Note: the PDK is modified. The flow below ran on ASAP7 with modified .lib files, in which the cells' delays, pin capacitances and power were randomly rescaled. The results are therefore not those of the original ASAP7. The other PDK files (.lef, .gds, wire RC) are unchanged.

<file path="config.mk">
export PLATFORM = asap7
export DESIGN_NAME = alu_instr_encoder_flat
export DESIGN_NICKNAME = d
export VERILOG_FILES = /design/src/rtl/alu_instr_encoder_if.sv /design/src/rtl/alu_instr_encoder.sv /design/src/flat_wrapper.sv
export SDC_FILE = /design/constraint.sdc
export NUM_CORES = 1
export LEC_CHECK = 0
export BUFFER_PORTS_ARGS = -buffer_cell BUFx2_ASAP7_75t_R
export CORE_UTILIZATION = 32
export CORNER = TC
export CTS_CLUSTER_DIAMETER = 20
export DETAILED_ROUTE_END_ITERATION = 16
export GPL_ROUTABILITY_DRIVEN = 1
export PLACE_DENSITY = 0.46
export REMOVE_ABC_BUFFERS = 1
export SETUP_SLACK_MARGIN = 20.0
export SLEW_MARGIN = 30
export SYNTH_ARGS = -nofsm -noshare
export SYNTH_HDL_FRONTEND = slang
export SYNTH_SLANG_ARGS = --single-unit
export TC_NLDM_LIB_FILES = /design/modified/asap7sc7p5t_AO_RVT_TT_nldm_211120.lib /design/modified/asap7sc7p5t_INVBUF_RVT_TT_nldm_220122.lib /design/modified/asap7sc7p5t_OA_RVT_TT_nldm_211120.lib /design/modified/asap7sc7p5t_SIMPLE_RVT_TT_nldm_211120.lib /design/modified/asap7sc7p5t_SEQ_RVT_TT_nldm_220123.lib
</file>
<file path="constraint.sdc">
# times in ps, capacitances in fF
create_clock -name clk -period 270 [get_ports clk]
set_input_delay 27 -clock clk [delete_from_list [all_inputs] [get_ports clk]]
set_output_delay 27 -clock clk [all_outputs]
set_load 1 [all_outputs]
</file>
<file path="src/rtl/alu_instr_encoder_if.sv">
// ---------------------------------------------------------------------------
// alu_instr_encoder_if
// Bundles the request handshake, the issue (ALU-side) handshake and the
// status outputs of alu_instr_encoder.
//   master : request producer / ALU consumer side (drives req_*, out_ready)
//   slave  : the encoder itself (drives req_ready, out_*, i_datain, gr1/gr2,
//            err_illegal, illegal_cnt, level)
// ---------------------------------------------------------------------------
interface alu_instr_encoder_if #(
    parameter int DEPTH = 4
);
    localparam int LW = $clog2(DEPTH) + 1;

    logic          req_valid;
    logic          req_ready;
    logic [4:0]    req_mnem;
    logic [4:0]    req_rs;
    logic [4:0]    req_rt;
    logic [4:0]    req_rd;
    logic [4:0]    req_shamt;
    logic [15:0]   req_imm;
    logic [31:0]   req_a;
    logic [31:0]   req_b;

    logic          out_valid;
    logic          out_ready;
    logic [31:0]   i_datain;
    logic [31:0]   gr1;
    logic [31:0]   gr2;

    logic          err_illegal;
    logic [7:0]    illegal_cnt;
    logic [LW-1:0] level;

    modport master (
        output req_valid, req_mnem, req_rs, req_rt, req_rd, req_shamt,
               req_imm, req_a, req_b, out_ready,
        input  req_ready, out_valid, i_datain, gr1, gr2, err_illegal,
               illegal_cnt, level
    );

    modport slave (
        input  req_valid, req_mnem, req_rs, req_rt, req_rd, req_shamt,
               req_imm, req_a, req_b, out_ready,
        output req_ready, out_valid, i_datain, gr1, gr2, err_illegal,
               illegal_cnt, level
    );
endinterface

</file>
<file path="src/rtl/alu_instr_encoder.sv">
// ---------------------------------------------------------------------------
// alu_instr_encoder
// Encodes compact operation requests into 32-bit MIPS R-/I-type words and
// queues them, together with their operand values, in a DEPTH-entry FIFO that
// feeds the ALU instruction port.
// Ports:
//   clk    : clock, rising edge
//   rst_n  : asynchronous active-low reset
//   bus    : alu_instr_encoder_if.slave (request handshake, issue handshake,
//            err_illegal pulse, saturating illegal_cnt, FIFO level)
// ---------------------------------------------------------------------------
module alu_instr_encoder #(
    parameter int DEPTH = 4
) (
    input  logic                  clk,
    input  logic                  rst_n,
    alu_instr_encoder_if.slave    bus
);
    localparam int AW = $clog2(DEPTH);
    localparam int LW = AW + 1;
    localparam logic [LW-1:0] DEPTH_L = LW'(DEPTH);

    logic [31:0]   mem_word_q [DEPTH];
    logic [31:0]   mem_a_q    [DEPTH];
    logic [31:0]   mem_b_q    [DEPTH];
    logic [AW-1:0] wr_ptr_q, wr_ptr_d;
    logic [AW-1:0] rd_ptr_q, rd_ptr_d;
    logic [LW-1:0] level_q, level_d;
    logic          err_illegal_q, err_illegal_d;
    logic [7:0]    illegal_cnt_q, illegal_cnt_d;

    logic          legal;
    logic          r_type;
    logic [5:0]    funct;
    logic [5:0]    opcode;
    logic [4:0]    enc_rs;
    logic [4:0]    enc_rd;
    logic [4:0]    enc_shamt;
    logic [31:0]   enc_word;

    logic          req_ready;
    logic          out_valid;
    logic          accept;
    logic          push;
    logic          pop;

    // ---- instruction encoding (combinational at the write port) ----
    always_comb begin
        legal     = 1'b1;
        r_type    = 1'b1;
        funct     = 6'h00;
        opcode    = 6'h00;
        enc_rs    = bus.req_rs;
        enc_rd    = bus.req_rd;
        enc_shamt = bus.req_shamt;
        case (bus.req_mnem)
            5'd0:    funct = 6'h20;
            5'd1:    funct = 6'h21;
            5'd2:    funct = 6'h22;
            5'd3:    funct = 6'h23;
            5'd4:    funct = 6'h24;
            5'd5:    funct = 6'h25;
            5'd6:    funct = 6'h26;
            5'd7:    funct = 6'h27;
            5'd8:    funct = 6'h2A;
            5'd9:    funct = 6'h2B;
            5'd10:   funct = 6'h00;
            5'd11:   funct = 6'h02;
            5'd12:   funct = 6'h03;
            5'd13:   funct = 6'h18;
            5'd14:   funct = 6'h1A;
            5'd15:   begin r_type = 1'b0; opcode = 6'h08; end
            5'd16:   begin r_type = 1'b0; opcode = 6'h0C; end
            5'd17:   begin r_type = 1'b0; opcode = 6'h0D; end
            5'd18:   begin r_type = 1'b0; opcode = 6'h0E; end
            5'd19:   begin r_type = 1'b0; opcode = 6'h0A; end
            5'd20:   begin r_type = 1'b0; opcode = 6'h0B; end
            5'd21:   begin r_type = 1'b0; opcode = 6'h04; end
            5'd22:   begin r_type = 1'b0; opcode = 6'h05; end
            default: begin legal = 1'b0; r_type = 1'b0; end
        endcase

        // shifts take their amount from shamt and have no rs source;
        // every other R-type op has shamt zero
        if (bus.req_mnem >= 5'd10 && bus.req_mnem <= 5'd12) begin
            enc_rs = 5'd0;
        end else begin
            enc_shamt = 5'd0;
        end
        // MULT/DIV write HI/LO, so rd is meaningless
        if (bus.req_mnem == 5'd13 || bus.req_mnem == 5'd14) begin
            enc_rd = 5'd0;
        end

        if (r_type) begin
            enc_word = {6'h00, enc_rs, bus.req_rt, enc_rd, enc_shamt, funct};
        end else begin
            enc_word = {opcode, bus.req_rs, bus.req_rt, bus.req_imm};
        end
    end

    // ---- handshakes and next state ----
    // req_ready depends on level only: no pass-through when full
    assign req_ready = (level_q < DEPTH_L);
    assign out_valid = (level_q != '0);
    assign accept    = bus.req_valid && req_ready;
    assign push      = accept && legal;
    assign pop       = out_valid && bus.out_ready;

    always_comb begin
        wr_ptr_d      = wr_ptr_q;
        rd_ptr_d      = rd_ptr_q;
        level_d       = level_q;
        err_illegal_d = accept && !legal;
        illegal_cnt_d = illegal_cnt_q;

        if (push) begin
            wr_ptr_d = wr_ptr_q + 1'b1;
        end
        if (pop) begin
            rd_ptr_d = rd_ptr_q + 1'b1;
        end
        if (push && !pop) begin
            level_d = level_q + 1'b1;
        end else if (!push && pop) begin
            level_d = level_q - 1'b1;
        end
        if (accept && !legal && illegal_cnt_q != 8'hFF) begin
            illegal_cnt_d = illegal_cnt_q + 8'd1;
        end
    end

    always_ff @(posedge clk or negedge rst_n) begin
        if (!rst_n) begin
            wr_ptr_q      <= '0;
            rd_ptr_q      <= '0;
            level_q       <= '0;
            err_illegal_q <= 1'b0;
            illegal_cnt_q <= 8'd0;
            for (int i = 0; i < DEPTH; i++) begin
                mem_word_q[i] <= 32'd0;
                mem_a_q[i]    <= 32'd0;
                mem_b_q[i]    <= 32'd0;
            end
        end else begin
            wr_ptr_q      <= wr_ptr_d;
            rd_ptr_q      <= rd_ptr_d;
            level_q       <= level_d;
            err_illegal_q <= err_illegal_d;
            illegal_cnt_q <= illegal_cnt_d;
            if (push) begin
                mem_word_q[wr_ptr_q] <= enc_word;
                mem_a_q[wr_ptr_q]    <= bus.req_a;
                mem_b_q[wr_ptr_q]    <= bus.req_b;
            end
        end
    end

    // ---- outputs ----
    assign bus.req_ready   = req_ready;
    assign bus.out_valid   = out_valid;
    assign bus.i_datain    = mem_word_q[rd_ptr_q];
    assign bus.gr1         = mem_a_q[rd_ptr_q];
    assign bus.gr2         = mem_b_q[rd_ptr_q];
    assign bus.err_illegal = err_illegal_q;
    assign bus.illegal_cnt = illegal_cnt_q;
    assign bus.level       = level_q;

endmodule

</file>
<file path="src/flat_wrapper.sv">
// flat-port wrapper written by rule: the top's interface ports become plain ports
module alu_instr_encoder_flat 
#(
    parameter int DEPTH = 4
)
  (clk, rst_n, bus_req_valid, bus_req_mnem, bus_req_rs, bus_req_rt, bus_req_rd, bus_req_shamt, bus_req_imm, bus_req_a, bus_req_b, bus_out_ready, bus_req_ready, bus_out_valid, bus_i_datain, bus_gr1, bus_gr2, bus_err_illegal, bus_illegal_cnt, bus_level);
  alu_instr_encoder_if #(.DEPTH(DEPTH)) bus_i ();
  input  logic clk;
  input  logic rst_n;
  input wire logic [$bits(bus_i.req_valid)-1:0] bus_req_valid;
  input wire logic [$bits(bus_i.req_mnem)-1:0] bus_req_mnem;
  input wire logic [$bits(bus_i.req_rs)-1:0] bus_req_rs;
  input wire logic [$bits(bus_i.req_rt)-1:0] bus_req_rt;
  input wire logic [$bits(bus_i.req_rd)-1:0] bus_req_rd;
  input wire logic [$bits(bus_i.req_shamt)-1:0] bus_req_shamt;
  input wire logic [$bits(bus_i.req_imm)-1:0] bus_req_imm;
  input wire logic [$bits(bus_i.req_a)-1:0] bus_req_a;
  input wire logic [$bits(bus_i.req_b)-1:0] bus_req_b;
  input wire logic [$bits(bus_i.out_ready)-1:0] bus_out_ready;
  output wire logic [$bits(bus_i.req_ready)-1:0] bus_req_ready;
  output wire logic [$bits(bus_i.out_valid)-1:0] bus_out_valid;
  output wire logic [$bits(bus_i.i_datain)-1:0] bus_i_datain;
  output wire logic [$bits(bus_i.gr1)-1:0] bus_gr1;
  output wire logic [$bits(bus_i.gr2)-1:0] bus_gr2;
  output wire logic [$bits(bus_i.err_illegal)-1:0] bus_err_illegal;
  output wire logic [$bits(bus_i.illegal_cnt)-1:0] bus_illegal_cnt;
  output wire logic [$bits(bus_i.level)-1:0] bus_level;
  assign bus_i.req_valid = bus_req_valid;
  assign bus_i.req_mnem = bus_req_mnem;
  assign bus_i.req_rs = bus_req_rs;
  assign bus_i.req_rt = bus_req_rt;
  assign bus_i.req_rd = bus_req_rd;
  assign bus_i.req_shamt = bus_req_shamt;
  assign bus_i.req_imm = bus_req_imm;
  assign bus_i.req_a = bus_req_a;
  assign bus_i.req_b = bus_req_b;
  assign bus_i.out_ready = bus_out_ready;
  assign bus_req_ready = bus_i.req_ready;
  assign bus_out_valid = bus_i.out_valid;
  assign bus_i_datain = bus_i.i_datain;
  assign bus_gr1 = bus_i.gr1;
  assign bus_gr2 = bus_i.gr2;
  assign bus_err_illegal = bus_i.err_illegal;
  assign bus_illegal_cnt = bus_i.illegal_cnt;
  assign bus_level = bus_i.level;
  alu_instr_encoder #(.DEPTH(DEPTH)) u_core (.clk(clk), .rst_n(rst_n), .bus(bus_i));
endmodule
</file>
<file path="asap7_excerpts/config.mk">
# From asap7/config.mk (excerpt)
# The design's config.mk overrides what is set with ?=.
export DONT_USE_CELLS          = *x1p*_ASAP7* *xp*_ASAP7*
export DONT_USE_CELLS          += SDF* ICG*
export IO_PLACER_H             ?= M4
export IO_PLACER_V             ?= M5
export MIN_ROUTING_LAYER       ?= M2
export MIN_CLK_ROUTING_LAYER   ?= M4
export MAX_ROUTING_LAYER       ?= M7
</file>
<file path="asap7_excerpts/tech.lef">
# From asap7/lef/asap7_tech_1x_201209.lef (excerpt)
LAYER M2
  TYPE ROUTING ;
  DIRECTION HORIZONTAL ;
  WIDTH 0.018 ;
  PITCH 0.045 0.036 ;
END M2
LAYER M3
  TYPE ROUTING ;
  DIRECTION VERTICAL ;
  PITCH 0.036 ;
  WIDTH 0.018 ;
END M3
LAYER M4
  TYPE ROUTING ;
  DIRECTION HORIZONTAL ;
  PITCH 0.048 ;
  WIDTH 0.024 ;
END M4
LAYER M5
  TYPE ROUTING ;
  DIRECTION VERTICAL ;
  PITCH 0.048 ;
  WIDTH 0.024 ;
END M5
LAYER M6
  TYPE ROUTING ;
  DIRECTION HORIZONTAL ;
  PITCH 0.064 ;
  WIDTH 0.032 ;
END M6
LAYER M7
  TYPE ROUTING ;
  DIRECTION VERTICAL ;
  PITCH 0.064 ;
  WIDTH 0.032 ;
  TYPE ROUTING ;
  DIRECTION VERTICAL ;
END M7
# From asap7/lef/asap7sc7p5t_28_R_1x_220121a.lef (excerpt)
SITE asap7sc7p5t
  CLASS CORE ;
  SIZE 0.054 BY 0.270 ;
END asap7sc7p5t
</file>
<file path="asap7_excerpts/setRC.tcl">
# From asap7/setRC.tcl (excerpt)
# Resistance in kohm and capacitance in fF, per um of wire. Final timing uses extracted values instead.
set_layer_rc -layer M2 -resistance 4.62311E-02 -capacitance 1.84542E-01
set_layer_rc -layer M3 -resistance 3.63251E-02 -capacitance 1.53955E-01
set_layer_rc -layer M4 -resistance 2.03083E-02 -capacitance 1.89434E-01
set_layer_rc -layer M5 -resistance 1.93005E-02 -capacitance 1.71593E-01
set_layer_rc -layer M6 -resistance 1.18619E-02 -capacitance 1.76146E-01
set_layer_rc -layer M7 -resistance 1.25311E-02 -capacitance 1.47030E-01
set_wire_rc -signal -resistance 3.23151E-02 -capacitance 1.73323E-01
set_wire_rc -clock -resistance 5.13971E-02 -capacitance 1.44549E-01
</file>
<file path="asap7_excerpts/modified/cells.lib">
/* modified .lib (not the original values) */
/* Excerpt of the modified library that the flow read. Cells: for some kinds of gate, the type with
   the most total area after synthesis (run 1). It also covers part of the worst setup path after
   synthesis (run 1). Some of that path's arcs have their delay table, with only the index points
   near the path's slews and loads. Where several tables fit an arc's edges, the slowest sets its
   delay; tables that set no delay on this path are left out. The other tables are samples, cut to
   their first index points. Units and nominal conditions, the same in each file, are given once.
   Everything else is left out. */
/* /design/modified/asap7sc7p5t_AO_RVT_TT_nldm_211120.lib (modified) */
library (asap7sc7p5t_AO_RVT_TT_nldm_211120) {
  delay_model : table_lookup;
  capacitive_load_unit (1,ff);
  leakage_power_unit : "1pW";
  time_unit : "1ps";
  voltage_unit : "1V";
  nom_voltage : 0.7;
  lu_table_template (delay_template_7x7_x1) {
    variable_1 : input_net_transition;
    variable_2 : total_output_net_capacitance;
  }
  power_lut_template (power_template_7x7_x1) {
    variable_1 : input_transition_time;
    variable_2 : total_output_net_capacitance;
  }
  cell (AO21x1_ASAP7_75t_R) {
    area : 0.08748;
    leakage_power () {
      value : 111.626;
    }
    pin (Y) {
      direction : output;
      function : "(A1 * A2) + (B)";
      timing () {
        related_pin : "A1";
        timing_sense : positive_unate;
        timing_type : combinational;
        cell_rise (delay_template_7x7_x1) {
          index_1 ("5, 10, 20");
          index_2 ("0.72, 1.44, 2.88");
          values ( \
            "12.6214, 15.0986, 19.6001", \
            "13.46, 15.9361, 20.4334", \
            "15.0005, 17.4792, 21.9856" \
          );
        }
      }
      internal_power () {
        related_pin : "B";
        when : "(!A1 * !A2)";
        rise_power (power_template_7x7_x1) {
          index_1 ("5, 10, 20");
          index_2 ("0.72, 1.44, 2.88");
          values ( \
            "0.124319, 0.129305, 0.133387", \
            "0.119202, 0.123907, 0.128139", \
            "0.114188, 0.118153, 0.123494" \
          );
        }
      }
    }
    pin (A1) {
      direction : input;
      capacitance : 0.550465;
      rise_capacitance : 0.550465;
      fall_capacitance : 0.542004;
    }
    pin (A2) {
      direction : input;
      capacitance : 0.56432;
      rise_capacitance : 0.56432;
      fall_capacitance : 0.563914;
    }
    pin (B) {
      direction : input;
      capacitance : 0.56503;
      rise_capacitance : 0.558865;
      fall_capacitance : 0.56503;
    }
  }
}
/* /design/modified/asap7sc7p5t_INVBUF_RVT_TT_nldm_220122.lib (modified) */
library (asap7sc7p5t_INVBUF_RVT_TT_nldm_211120) {
  lu_table_template (delay_template_7x7_x1) {
    variable_1 : input_net_transition;
    variable_2 : total_output_net_capacitance;
  }
  cell (BUFx2_ASAP7_75t_R) {
    area : 0.0729;
    leakage_power () {
      value : 102.319;
    }
    pin (Y) {
      direction : output;
      function : "A";
      timing () {
        related_pin : "A";
        timing_sense : positive_unate;
        timing_type : combinational;
        cell_rise (delay_template_7x7_x1) {
          index_1 ("5, 10, 20");
          index_2 ("1.44, 2.88, 5.76, 11.52");
          values ( \
            "13.5399, 16.1908, 20.9678, 30.1131", \
            "14.9612, 17.5564, 22.4209, 31.5118", \
            "17.5441, 20.1569, 24.9127, 34.0015" \
          );
        }
      }
    }
    pin (A) {
      direction : input;
      capacitance : 0.550307;
      rise_capacitance : 0.550307;
      fall_capacitance : 0.550257;
    }
  }
  cell (INVx1_ASAP7_75t_R) {
    area : 0.04374;
    leakage_power () {
      value : 29.1605;
    }
    pin (Y) {
      direction : output;
      function : "!A";
      timing () {
        related_pin : "A";
        timing_sense : negative_unate;
        timing_type : combinational;
        cell_rise (delay_template_7x7_x1) {
          index_1 ("5, 10, 20");
          index_2 ("0.72, 1.44");
          values ( \
            "6.69994, 9.54601", \
            "8.43838, 11.2674", \
            "11.2454, 14.8105" \
          );
        }
      }
    }
    pin (A) {
      direction : input;
      capacitance : 0.756312;
      rise_capacitance : 0.756312;
      fall_capacitance : 0.755969;
    }
  }
}
/* /design/modified/asap7sc7p5t_OA_RVT_TT_nldm_211120.lib (modified) */
library (asap7sc7p5t_OA_RVT_TT_nldm_211120) {
  lu_table_template (delay_template_7x7_x1) {
    variable_1 : input_net_transition;
    variable_2 : total_output_net_capacitance;
  }
  cell (OA211x2_ASAP7_75t_R) {
    area : 0.11664;
    leakage_power () {
      value : 171.122;
    }
    pin (Y) {
      direction : output;
      function : "(A1 * B * C) + (A2 * B * C)";
      timing () {
        related_pin : "A1";
        timing_sense : positive_unate;
        timing_type : combinational;
        cell_rise (delay_template_7x7_x1) {
          index_1 ("5, 10, 20");
          index_2 ("1.44, 2.88");
          values ( \
            "13.5456, 15.7013", \
            "14.2711, 16.4295", \
            "15.8647, 18.0153" \
          );
        }
      }
    }
    pin (A1) {
      direction : input;
      capacitance : 0.434402;
      rise_capacitance : 0.429979;
      fall_capacitance : 0.434402;
    }
    pin (A2) {
      direction : input;
      capacitance : 0.460048;
      rise_capacitance : 0.459819;
      fall_capacitance : 0.460048;
    }
    pin (B) {
      direction : input;
      capacitance : 0.350493;
      rise_capacitance : 0.350493;
      fall_capacitance : 0.344919;
    }
    pin (C) {
      direction : input;
      capacitance : 0.359964;
      rise_capacitance : 0.359964;
      fall_capacitance : 0.352312;
    }
  }
}
/* /design/modified/asap7sc7p5t_SIMPLE_RVT_TT_nldm_211120.lib (modified) */
library (asap7sc7p5t_SIMPLE_RVT_TT_nldm_211120) {
  lu_table_template (delay_template_7x7_x1) {
    variable_1 : input_net_transition;
    variable_2 : total_output_net_capacitance;
  }
  power_lut_template (power_template_7x7_x1) {
    variable_1 : input_transition_time;
    variable_2 : total_output_net_capacitance;
  }
  cell (AND2x2_ASAP7_75t_R) {
    area : 0.08748;
    leakage_power () {
      value : 130.314;
    }
    pin (Y) {
      direction : output;
      function : "(A * B)";
    }
    pin (A) {
      direction : input;
      capacitance : 0.541325;
      rise_capacitance : 0.541325;
      fall_capacitance : 0.526515;
    }
    pin (B) {
      direction : input;
      capacitance : 0.589481;
      rise_capacitance : 0.589148;
      fall_capacitance : 0.589481;
    }
  }
  cell (AND4x1_ASAP7_75t_R) {
    area : 0.10206;
    pin (Y) {
      direction : output;
      function : "(A * B * C * D)";
      timing () {
        related_pin : "B";
        timing_sense : positive_unate;
        timing_type : combinational;
        cell_rise (delay_template_7x7_x1) {
          index_1 ("20, 40");
          index_2 ("0.72, 1.44");
          values ( \
            "24.6843, 27.9588", \
            "28.152, 31.4651" \
          );
        }
      }
    }
    pin (A) {
      direction : input;
      capacitance : 0.665974;
      rise_capacitance : 0.664679;
      fall_capacitance : 0.665974;
    }
    pin (B) {
      direction : input;
      capacitance : 0.618824;
      rise_capacitance : 0.618824;
      fall_capacitance : 0.606109;
    }
    pin (C) {
      direction : input;
      capacitance : 0.61522;
      rise_capacitance : 0.61522;
      fall_capacitance : 0.600421;
    }
    pin (D) {
      direction : input;
      capacitance : 0.635912;
      rise_capacitance : 0.635912;
      fall_capacitance : 0.621378;
    }
  }
  cell (FAx1_ASAP7_75t_R) {
    area : 0.20412;
    leakage_power () {
      value : 214.311;
    }
    pin (CON) {
      direction : output;
      function : "(!A * !B) + (!A * !CI) + (!B * !CI)";
      timing () {
        related_pin : "CI";
        timing_sense : negative_unate;
        timing_type : combinational;
        when : "(!A * B)";
        cell_rise (delay_template_7x7_x1) {
          index_1 ("10, 20");
          index_2 ("0.72, 1.44, 2.88");
          values ( \
            "11.0398, 14.2327, 20.5195", \
            "12.6997, 15.9405, 22.2187" \
          );
        }
      }
    }
    pin (SN) {
      direction : output;
      function : "(A * B * !CI) + (A * !B * CI) + (!A * B * CI) + (!A * !B * !CI)";
    }
    pin (A) {
      direction : input;
      capacitance : 1.75388;
      rise_capacitance : 1.75036;
      fall_capacitance : 1.75388;
    }
    pin (B) {
      direction : input;
      capacitance : 1.91684;
      rise_capacitance : 1.91603;
      fall_capacitance : 1.91684;
    }
    pin (CI) {
      direction : input;
      capacitance : 1.43468;
      rise_capacitance : 1.43261;
      fall_capacitance : 1.43468;
    }
  }
  cell (NAND2x1_ASAP7_75t_R) {
    area : 0.08748;
    leakage_power () {
      value : 94.8849;
    }
    pin (Y) {
      direction : output;
      function : "(!A) + (!B)";
      timing () {
        related_pin : "A";
        timing_sense : negative_unate;
        timing_type : combinational;
        cell_fall (delay_template_7x7_x1) {
          index_1 ("20, 40, 80");
          index_2 ("1.44, 2.88");
          values ( \
            "8.8044, 11.7838", \
            "10.9271, 14.4098", \
            "13.7436, 18.2007" \
          );
        }
      }
    }
    pin (A) {
      direction : input;
      capacitance : 0.841656;
      rise_capacitance : 0.841656;
      fall_capacitance : 0.810875;
    }
    pin (B) {
      direction : input;
      capacitance : 0.841781;
      rise_capacitance : 0.840517;
      fall_capacitance : 0.841781;
    }
  }
  cell (NOR2x1_ASAP7_75t_R) {
    area : 0.08748;
    leakage_power () {
      value : 68.9328;
    }
    pin (Y) {
      direction : output;
      function : "(!A * !B)";
      timing () {
        related_pin : "A";
        timing_sense : negative_unate;
        timing_type : combinational;
        cell_rise (delay_template_7x7_x1) {
          index_1 ("5, 10, 20");
          index_2 ("0.72, 1.44, 2.88");
          values ( \
            "9.11622, 11.872, 17.301", \
            "10.5931, 13.3707, 18.8279", \
            "12.938, 16.0287, 21.5152" \
          );
        }
      }
      internal_power () {
        related_pin : "B";
        rise_power (power_template_7x7_x1) {
          index_1 ("5, 10");
          index_2 ("0.72, 1.44, 2.88");
          values ( \
            "0.392299, 0.399988, 0.405512", \
            "0.379862, 0.391692, 0.394974" \
          );
        }
      }
    }
    pin (A) {
      direction : input;
      capacitance : 1.12152;
      rise_capacitance : 1.07939;
      fall_capacitance : 1.12152;
    }
    pin (B) {
      direction : input;
      capacitance : 1.13924;
      rise_capacitance : 1.13924;
      fall_capacitance : 1.13648;
    }
  }
  cell (OR2x2_ASAP7_75t_R) {
    area : 0.08748;
    leakage_power () {
      value : 123.153;
    }
    pin (Y) {
      direction : output;
      function : "(A) + (B)";
    }
    pin (A) {
      direction : input;
      capacitance : 0.425642;
      rise_capacitance : 0.416185;
      fall_capacitance : 0.425642;
    }
    pin (B) {
      direction : input;
      capacitance : 0.437442;
      rise_capacitance : 0.437442;
      fall_capacitance : 0.43643;
    }
  }
  cell (OR3x2_ASAP7_75t_R) {
    area : 0.10206;
    pin (Y) {
      direction : output;
      function : "(A) + (B) + (C)";
      timing () {
        related_pin : "A";
        timing_sense : positive_unate;
        timing_type : combinational;
        cell_fall (delay_template_7x7_x1) {
          index_1 ("5, 10, 20, 40");
          index_2 ("2.88, 5.76");
          values ( \
            "34.6481, 40.868", \
            "35.6357, 41.8606", \
            "38.0716, 44.3006", \
            "43.8046, 50.0217" \
          );
        }
      }
    }
    pin (A) {
      direction : input;
      capacitance : 0.496826;
      rise_capacitance : 0.496826;
      fall_capacitance : 0.496202;
    }
    pin (B) {
      direction : input;
      capacitance : 0.462934;
      rise_capacitance : 0.453382;
      fall_capacitance : 0.462934;
    }
    pin (C) {
      direction : input;
      capacitance : 0.487595;
      rise_capacitance : 0.477872;
      fall_capacitance : 0.487595;
    }
  }
  cell (TIEHIx1_ASAP7_75t_R) {
    area : 0.04374;
    leakage_power () {
      value : 0.491026;
    }
    pin (H) {
      direction : output;
      function : "1";
    }
  }
  cell (XNOR2x2_ASAP7_75t_R) {
    area : 0.16038;
    leakage_power () {
      value : 267.287;
    }
    pin (Y) {
      direction : output;
      function : "(A * B) + (!A * !B)";
      timing () {
        related_pin : "A";
        timing_sense : positive_unate;
        timing_type : combinational;
        when : "B";
        cell_rise (delay_template_7x7_x1) {
          index_1 ("5, 10, 20");
          index_2 ("1.44, 2.88, 5.76");
          values ( \
            "18.0987, 21.1532, 26.3985", \
            "19.053, 22.107, 27.3535", \
            "20.911, 23.9549, 29.1819" \
          );
        }
      }
    }
    pin (A) {
      direction : input;
      capacitance : 0.924022;
      rise_capacitance : 0.919973;
      fall_capacitance : 0.924022;
    }
    pin (B) {
      direction : input;
      capacitance : 0.893331;
      rise_capacitance : 0.893331;
      fall_capacitance : 0.793982;
    }
  }
}
/* /design/modified/asap7sc7p5t_SEQ_RVT_TT_nldm_220123.lib (modified) */
library (asap7sc7p5t_SEQ_RVT_TT_nldm_220123) {
  lu_table_template (delay_template_7x7) {
    variable_1 : input_net_transition;
    variable_2 : total_output_net_capacitance;
  }
  power_lut_template (passive_power_template_7x1) {
    variable_1 : input_transition_time;
  }
  cell (DFFASRHQNx1_ASAP7_75t_R) {
    area : 0.37908;
    leakage_power () {
      value : 297.212;
    }
    pin (QN) {
      direction : output;
      function : "IQN";
      timing () {
        related_pin : "CLK";
        timing_sense : non_unate;
        timing_type : rising_edge;
        cell_rise (delay_template_7x7) {
          index_1 ("5, 10");
          index_2 ("0.72, 1.44, 2.88");
          values ( \
            "31.7973, 35.013, 40.301", \
            "32.8666, 36.0813, 41.3728" \
          );
        }
      }
    }
    pin (CLK) {
      direction : input;
      capacitance : 0.379577;
      rise_capacitance : 0.379577;
      fall_capacitance : 0.378099;
      internal_power () {
        when : "(!D * !RESETN * !SETN * !QN)";
        rise_power (passive_power_template_7x1) {
          index_1 ("5, 10");
          values ( \
            "0.256333, 0.253544" \
          );
        }
      }
    }
    pin (D) {
      direction : input;
      capacitance : 0.460577;
      rise_capacitance : 0.460577;
      fall_capacitance : 0.458179;
    }
    pin (RESETN) {
      direction : input;
      capacitance : 0.606628;
      rise_capacitance : 0.606628;
      fall_capacitance : 0.604606;
    }
    pin (SETN) {
      direction : input;
      capacitance : 0.885149;
      rise_capacitance : 0.883337;
      fall_capacitance : 0.885149;
    }
    ff (IQN,IQNN) {
      clear : "!SETN";
      clocked_on : "CLK";
      next_state : "!D";
      preset : "!RESETN";
    }
  }
}
</file>
(results with the modified .lib)
# After elaboration in Yosys (flattened, before gate mapping)
# Index checks and enable logic that the tools add are counted.
# op_classes
n_addsub	5
order_cmp	6
n_eq_ne	23
mux	24
n_bitwise	2
n_reduce_logical	18
# ops
operator	count
128-bit bitwise mux	3
32-bit two-way mux	7
32-bit binary-select mux with 2-bit select	3
6-bit case mux with 14 select lines	1
32-bit demux with 2-bit select	1
5-bit by 4-bit equality test with 1-bit output, second input constant	8
5-bit equality test, second input constant	7
4-bit case mux with 8 select lines	1
30-bit two-way mux	1
23-bit OR reduction	1
5-bit by 3-bit equality test with 1-bit output, second input constant	4
5-bit two-way mux	3
15-bit OR reduction	1
5-bit by 2-bit equality test with 1-bit output, second input constant	2
1-bit logical AND	9
8-bit by 1-bit adder with 8-bit output, second input constant	1
8-bit != test, second input constant	1
3-bit >= comparator, second input constant	2
3-bit two-way mux	2
2-bit NOT with 3-bit output	2
5-bit by 1-bit equality test with 1-bit output, second input constant	1
5-bit by 4-bit >= comparator with 1-bit output, second input constant	1
5-bit by 4-bit <= comparator with 1-bit output, second input constant	1
5-bit zero test	1
other kinds (10)	14
# word_totals
regBits	400
in_bits	109
out_inout_bits	110

# Longest topological paths before layout
# Gate-level depths: netlist (run 1).
# logic_depth
word_depth	8
depth_mapped	9
ltp_nobuf	6

# Worst setup path after synthesis (run 1)
# Ideal clock, no wire load.
# synth_path
kind	reg-to-reg
startpoint	register u_core.level_q[2], in the netlist u_core.bus.level[2]
endpoint	register u_core.level_q[2], in the netlist u_core.bus.level[2]
setup_ps	11.5
t_arrival_ps	205.5
t_required_ps	258.5
path_slack_ps	53.0
stages_incl_launch_ff	9
n_path_buf	2
period_less_slack_ps	217.0
cell_sequence	DFFASRHQNx1 BUFx2 NAND2x1 OR3x2 OR2x2 BUFx2 FAx1 AND4x1 OR3x1
# synth_between
elab_chain_len	6
word_cells_on_any_way	14
cone_classes	add/sub: 2; order compare: 1; mux: 2; reduce/logical: 9
# synth_rtl
item	line_no	rtl
start, declared	alu_instr_encoder.sv:28	logic [LW-1:0] level_q, level_d;
start signal, assigned	alu_instr_encoder.sv:148	level_q <= level_d;
3-bit < comparator	alu_instr_encoder.sv:104	assign req_ready = (level_q < DEPTH_L);
1-bit logical AND	alu_instr_encoder.sv:106	assign accept = bus.req_valid && req_ready;
1-bit logical AND	alu_instr_encoder.sv:107	assign push = accept && legal;
1-bit zero test	alu_instr_encoder.sv:125	end else if (!push && pop) begin
1-bit logical AND	alu_instr_encoder.sv:125	
2-bit nonzero test (no source line)	-	
# Parallel ways exist; a longest one is shown, timed or not. The select of a mux whose other input is x is not followed.
# A chain may end at the register's enable or synchronous reset.

# Final worst setup path (run 1)
# layout_path
startpoint	register u_core.rd_ptr_q[0]
endpoint	output bus_gr2[1]
# layout_between
elab_chain_len	4
# layout_rtl
item	line_no	rtl
start, declared	alu_instr_encoder.sv:27	logic [AW-1:0] rd_ptr_q, rd_ptr_d;
start signal, assigned	alu_instr_encoder.sv:147	rd_ptr_q <= rd_ptr_d;
2-bit NOT with 3-bit output (implied by the code)	alu_instr_encoder.sv:164	assign bus.gr2 = mem_b_q[rd_ptr_q];
32-bit binary-select mux with 2-bit select	alu_instr_encoder.sv:164	
32-bit two-way mux (implied by the code) (2 in series)	alu_instr_encoder.sv:164	
end, declared	flat_wrapper.sv:24	output wire logic [$bits(bus_i.gr2)-1:0] bus_gr2;
# Every way passes these cells. The select of a mux whose other input is x is not followed.

# Cells and area after synthesis (run 1), for the excerpt's cell types
# synth_cells_by_type
cell	count	area_um2
DFFASRHQNx1	392	148.599
AO21x1	430	37.616
NOR2x1	252	22.045
AND2x2	157	13.734
NAND2x1	138	12.072
OA211x2	94	10.964
INVx1	208	9.098
BUFx2	90	6.561
OR2x2	26	2.274
XNOR2x2	10	1.604
AND4x1	2	0.204
FAx1	1	0.204
OR3x2	1	0.102
TIEHIx1	1	0.044
types not in the excerpt (21)	279	29.933
total	2081	295.055

# Slew, load and delay along the worst setup path after synthesis (run 1)
# Ideal clock, no wire load.
# synth_launch
kind	reg-to-reg
launch_clock_arrival_ps	0.0
# synth_arcs
cell	pins	edges	in_slew_ps	fanout	load_fF	cell_delay_ps
DFFASRHQNx1	CLK->QN	rise->rise	0.0	2	1.55	34.3
BUFx2	A->Y	rise->rise	16.9	6	5.03	22.9
NAND2x1	A->Y	rise->fall	20.4	2	1.97	9.9
OR3x2	A->Y	fall->fall	11.2	7	3.81	37.9
OR2x2	A->Y	fall->fall	21.3	1	0.55	23.9
BUFx2	A->Y	fall->fall	7.8	2	2.57	17.2
FAx1	CI->CON	fall->rise	10.5	3	2.65	19.6
AND4x1	B->Y	rise->rise	36.1	1	0.50	26.5
OR3x1	A->Y	rise->rise	10.4	1	0.46	13.2
# synth_capture
t_arrival_ps	205.5
t_required_ps	258.5
path_slack_ps	52.9

(results with the modified .lib)
==> results of run 1 <==
worst max-delay path: stages, from the launching register on:
cell and delay (ps):
DFFASRHQNx1 41, BUFx6f 21, BUFx12f 21, NOR2x2 18, AO21x1 18, AO21x1 15
BUFx3 13
cell type report:
type / count / share of cell area (%)
Multi-Input combinational cell: 1323 / 33.0
Inverter: 208 / 2.48
Tap cell: 281 / 2.16
Clock inverter: 13 / 0.219
Timing Repair inverter: 1 / 0.0231
Timing Repair Buffer: 678 / 16.5
Tie cell: 394 / 4.54
Sequential cell: 392 / 39.2
Clock buffer: 28 / 1.98
report_power, final:
group	internal, mW	switching (mW)
sequential	2.81	0.572
combinational	3.96	2.35
clock	0.754	0.575
total	7.52	3.50
what timing repair did:
item / 4_1_cts / 5_1_grt
endpoints found under the setup margin: 94 / 94
hold endpoints to repair: 459 / 5
resized for setup: 163 / 37
setup buffers: 19 / 6
pin swaps: 14 / 8
gates cloned: 28 / 7
hold buffers: 331 / 3
cells by family (layout without fill, tap and decap cells):
family,count (synthesis),in the layout,share of synthesized area (%)
AO/OA/AOI/OAI,697,697,22.7
XOR/XNOR,10,10,0.544
adder cells (fa/ha/maj),1,1,0.0692
buffers and inverters,364,928,7.79
flip-flops,392,392,50.4
other,2,394,0.0296
AND/OR/NAND/NOR,615,615,18.5
layer usage:
metal  GRT usage [%]  part of all wire, %
M7                 0                    0
M6                 0                    0
M5              1.17                  2.0
M4              1.84                  7.7
M3              18.3                   47
M2              23.2                   43
cells in the final DEF (no fill, tap or decap), types with 3 or more instances in the layout:
cell type,netlist,final
AND2x2,157,157
AND2x4,8,8
AND3x1,17,17
AO21x1,430,430
AO21x2,76,76
AO22x1,9,9
AO32x1,8,8
AOI21x1,5,5
BUFx10,0,3
BUFx12f,3,28
BUFx16f,0,26
BUFx2,90,505
BUFx3,45,80
BUFx4f,1,3
BUFx6f,17,54
BUFx8,0,3
DFFASRHQNx1,392,392
INVx1,208,209
INVx2,0,3
INVx3,0,7
NAND2x1,138,130
NAND2x2,0,8
NOR2x1,252,233
NOR2x2,0,19
OA211x2,94,94
OA21x2,61,61
OAI21x1,11,11
OR2x2,26,26
OR3x1,8,8
TIEHIx1,1,392
XNOR2x2,10,10
sequential cells by signal (all words and copies together) (netlist names):
signal / count
u_core.bus.err_illegal: 1
u_core.bus.illegal_cnt: 8
u_core.bus.level: 3
u_core.mem_a_q: 128
u_core.mem_b_q: 128
u_core.mem_word_q: 120
u_core.rd_ptr_q: 2
u_core.wr_ptr_q: 2
worst paths after layout:
check	start	endpoint	slack, ps
max	u_core.rd_ptr_q[0]$_DFFE_PN0P_	bus_gr2[1]	-4
min	bus_req_a[15]	u_core.mem_a_q[79]$_DFFE_PN0P_	5
max reg2reg	u_core.bus.level[2]$_DFFE_PN0P_	u_core.mem_a_q[47]$_DFFE_PN0P_	38
min reg2reg	u_core.bus.illegal_cnt[7]$_DFFE_PN0P_	u_core.bus.illegal_cnt[7]$_DFFE_PN0P_	37
max in group asynchronous	rst_n	u_core.mem_word_q[43]$_DFFE_PN0P_	200
min in group asynchronous	rst_n	u_core.mem_a_q[33]$_DFFE_PN0P_	11
==> results.sh, run 1 <==
export IMPL_yosys_top_cells_area="DFFASRHQNx1, AO21x1, NOR2x1"
export IMPL_synth_top_area_share_pct=50.4
export IMPL_yosysTopAreaCell="DFFASRHQNx1"
export IMPL_drv_slew=0
export IMPL_yosys_most_used_dff="DFFASRHQNx1"
export IMPL_yosysMostFrequentCell="AO21x1"
export IMPL_hold_path_class="in2reg"
export IMPL_fmax_mhz=3640
export IMPL_power_leakage_nw=243
export IMPL_fin_worst_skew_ps=7.89
export IMPL_stdcell_area_um2=379
export IMPL_fin_cells=3318
export IMPL_hpwl_um=4550
export IMPL_gp_congestion=0.541
export IMPL_final_hold_violation_count=0
export IMPL_grt_start_max_net_pins=64
export IMPL_outcome="finished with violations"
export IMPL_reg2regPathDepth=8
export IMPL_cap_violations=0
export IMPL_vias=22400
export IMPL_io_pin_count=219
export IMPL_total_power_mw=11.0
export IMPL_drive_gt1_share_pct=38.9
export IMPL_first_pass_iters=4
export IMPL_yosys_warnings=1
export IMPL_final_util_pct=41.4
export IMPL_syn_instance_count=2081
export IMPL_portBuffers=216
export IMPL_die_h_um=32.4
export IMPL_cp_data_required_time_ps=243
export IMPL_route_m4_wl_um=625
export IMPL_insertion_delay_ps=74
export IMPL_fill_cells=4745
export IMPL_multiInputGateArea_um2=125
export IMPL_m2_length_um=3500
export IMPL_netlist_area_um2=295
export IMPL_rsz0062_at_grt="yes"
export IMPL_rows=112
export IMPL_die_area_um2=1050
export IMPL_placed_cell_area_um2=331
export IMPL_path_clk_slew_ps=13
export IMPL_regArea_um2=149
export IMPL_grt_pass1_vias=20800
export IMPL_grt_total_usage_pct=9.10
export IMPL_crit_path_end_kind="primary output"
export IMPL_drtIter0Drc=499
export IMPL_ir_worst_vdd_mv=7.30
export IMPL_tns_ps=-8.23
export IMPL_die_x_um=32.4
export IMPL_powerDensity_nw_per_um2=29000
export IMPL_initial_core_util_pct=32.2
export IMPL_postSynthAreaPerCell_um2=0.142
export IMPL_fin_nets=3131
export IMPL_worst_pin_slew_ps=144
export IMPL_setup_viol_count_final=5
export IMPL_hold_worst_slack_ps=5.48
export IMPL_fin_ws_ps=-4.50
export IMPL_ant_nets=0
export IMPL_drt_wl_total_um=8110
export IMPL_core_area_um2=916
export IMPL_clock_sinks=392
export IMPL_viasPerCell=6.76
export IMPL_cts_buffer_depth=3
export IMPL_min_period_ps=274
export IMPL_cts_tree="built"
export IMPL_root_buffer="BUFx8"
export IMPL_arrival_ps=248
export IMPL_async_flop_share_pct=100
export IMPL_synthTopCellsByCount="AO21x1, DFFASRHQNx1, NOR2x1"
export IMPL_grt_pass1_wl_um=12000
export IMPL_crit_type="reg2out"
export IMPL_dpl_worst_slack_ps=28.0
export IMPL_detail_route_wl_per_cell_um=2.44
export IMPL_ys_seq_area_share_pct=50.4
export IMPL_wl_m3_um=3820
export IMPL_drc=0
export IMPL_grt_ovfl_total=0
export IMPL_dp_cells=2883
export IMPL_synth_distinct_cells=35
export IMPL_synth_seq_cells=392
export IMPL_slew_limit_headroom_pct=54.9
export IMPL_cts_buffers=23
export IMPL_violations="setup timing"
export IMPL_cp_start_kind="flop"
export IMPL_path_max_fanout=19
export IMPL_fin_crit_sh_pct=102
export IMPL_hold_path_depth=4
export IMPL_syn2layout_area_growth_pct=28.5
export IMPL_antennaDiodeCount=0
export IMPL_h_tree_depth=1
Power figures use the tool's default switching activity.
==> inputs of run 2 (changes only) <==
Settings changed: CORE_MARGIN from default to 2.
(results with the modified .lib)
==> run 2 against run 1 <==
Compared with the run above: the flow still finishes with violations (setup timing); worst setup slack worse by 15 ps; critical path depth down 2; hold slack worse by 1.2 ps; clock power about the same; sequential share of layout area up 0.27 points; clock-buffer cell count down 1; power down 2.2%; utilization up 0.089 points.
==> results.sh, run 2 (synthesis results as in run 1) <==
export IMPL_slew_limit_headroom_pct=52.5
export IMPL_root_buffer="BUFx8"
export IMPL_drc=0
export IMPL_detail_route_wl_per_cell_um=2.47
export IMPL_top_regs="u_core.mem_a_q x128, u_core.mem_b_q x128, u_core.mem_word_q x120"
export IMPL_cap_violations=0
export IMPL_die_x_um=34.4
export IMPL_fin_worst_skew_ps=7.13
export IMPL_cp_data_required_time_ps=243
export IMPL_fin_nets=3126
export IMPL_portBuffers=216
export IMPL_clock_sinks=392
export IMPL_fin_crit_sh_pct=107
export IMPL_cp_start_kind="flop"
export IMPL_insertion_delay_ps=73
export IMPL_ir_worst_vdd_mv=7.56
export IMPL_first_pass_iters=4
export IMPL_hpwl_um=4780
export IMPL_total_power_mw=10.8
export IMPL_die_area_um2=1180
export IMPL_die_h_um=34.4
export IMPL_drtIter0Drc=535
export IMPL_min_from="bus_req_rs[3]"
export IMPL_rows=111
export IMPL_rsz0062_at_grt="yes"
export IMPL_crit_path_end_kind="primary output"
export IMPL_ant_nets=0
export IMPL_fmax_mhz=3460
export IMPL_hold_worst_slack_ps=4.24
export IMPL_grt_pass1_vias=20500
export IMPL_grt_pass1_wl_um=12100
export IMPL_grt_total_usage_pct=7.90
export IMPL_powerDensity_nw_per_um2=28600
export IMPL_outcome="finished with violations"
export IMPL_vias=22600
export IMPL_cts_buffers=23
export IMPL_gp_congestion=0.545
export IMPL_violations="setup timing"
export IMPL_min_period_ps=289
export IMPL_core_area_um2=908
export IMPL_drive_gt1_share_pct=38.5
export IMPL_placed_cell_area_um2=331
export IMPL_stdcell_area_um2=377
export IMPL_hold_path_depth=5
export IMPL_tns_ps=-283
export IMPL_final_hold_violation_count=0
export IMPL_r2r_end="u_core.mem_a_q[62]$_DFFE_PN0P_"
export IMPL_final_common_cell="BUFx2"
export IMPL_power_leakage_nw=241
export IMPL_setup_viol_count_final=29
export IMPL_fin_cells=3308
export IMPL_reg2reg_from="u_core.bus.level[2]$_DFFE_PN0P_"
export IMPL_h_tree_depth=1
export IMPL_syn2layout_area_growth_pct=27.7
export IMPL_reg2regPathDepth=8
export IMPL_worst_pin_slew_ps=152
export IMPL_grt_ovfl_total=0
export IMPL_viasPerCell=6.82
export IMPL_fin_ws_ps=-19.1
export IMPL_path_max_fanout=48
export IMPL_antennaDiodeCount=0
export IMPL_cts_buffer_depth=3
export IMPL_path_clk_slew_ps=17
export IMPL_grt_start_max_net_pins=96
export IMPL_drt_wl_total_um=8170
export IMPL_hold_path_class="in2reg"
export IMPL_drv_slew=0
export IMPL_arrival_ps=262
export IMPL_most_common_layout_cells="BUFx2, AO21x1, DFFASRHQNx1, TIEHIx1, NOR2x1"
export IMPL_io_pin_count=219
export IMPL_initial_core_util_pct=32.5
export IMPL_crit_type="reg2out"
export IMPL_hold_path_end="u_core.mem_word_q[120]$_DFFE_PN0P_"
export IMPL_cts_tree="built"
export IMPL_r2r_slack_ps=42
export IMPL_dp_cells=2880
[run 2: cell types whose count changed in the layout (fill, tap and decap cells not counted), sizes merged]
| cell | previous run | this run |
|---|---|---|
| BUF | 706 | 701 |
| CKINVDC | 1 | 0 |
| INV | 221 | 220 |
[run 2: worst max-delay path, stage by stage (launching register included)]
cell         delay, ps
DFFASRHQNx1         43
BUFx3               22
BUFx24              22
AO21x1              38
BUFx3               16
[run 2: final cells by class]
type | instances | area, um2
fill | 4699 | 531
sequential | 392 | 149
multi-input combinational | 1323 | 124
timing repair buffer | 674 | 61.0
tie | 394 | 17.2
inverter | 208 | 9.16
tap | 278 | 8.11
clock buffer | 27 | 7.38
clock inverter | 12 | 0.744
[run 2: how the worst max path moves through the flow]
stage,start,endpoint,slack (ps),cells past startpoint
floorplan,u_core.rd_ptr_q[0]$_DFFE_PN0P_,u_core.rd_ptr_q[1]$_DFFE_PN0P_,-730,3
global placement,bus_req_mnem[0],u_core.mem_word_q[13]$_DFFE_PN0P_,33,7
detailed placement,bus_req_mnem[1],u_core.mem_word_q[122]$_DFFE_PN0P_,30,7
CTS,u_core.rd_ptr_q[0]$_DFFE_PN0P_,bus_i_datain[18],-3,7
global route,u_core.rd_ptr_q[0]$_DFFE_PN0P_,bus_gr1[22],-17,7
finish,u_core.rd_ptr_q[1]$_DFFE_PN0P_,bus_gr2[5],-19,4
[run 2: where the power goes]
part	leakage [nW]	switching, mW	internal [mW]
Clock	9.01	0.570	0.740
Combinational	162	2.29	3.80
Sequential	69.9	0.563	2.81
Total	241	3.43	7.35
[run 2: through the flow]
stage | setup slack (ps) | util [%]
floorplan | -730 | -
global placement | 32.8 | 36.5
detailed placement | 30.2 | 36.5
CTS | -3.25 | 40.9
global route | -16.8 | 41.5
finish | -19.1 | 41.5
[run 2: timing repair]
action	in CTS	in global routing
endpoints found under the setup margin	94	94
endpoints found under the hold margin	436	0
gates resized for setup	106	49
hold buffers	344	0
gates cloned	18	9
pin swaps	7	15
setup buffers	8	8
[run 2: layer usage]
layer  routed length, um  up-vias  global-route usage, %
M5                   210        0                   1.26
M4                   589      150                   1.60
M6                     0        0                      0
M2                  3560    13100                   20.2
M3                  3810     1084                   15.5
M7                     0        -                      0
M1                     -     8223                      -
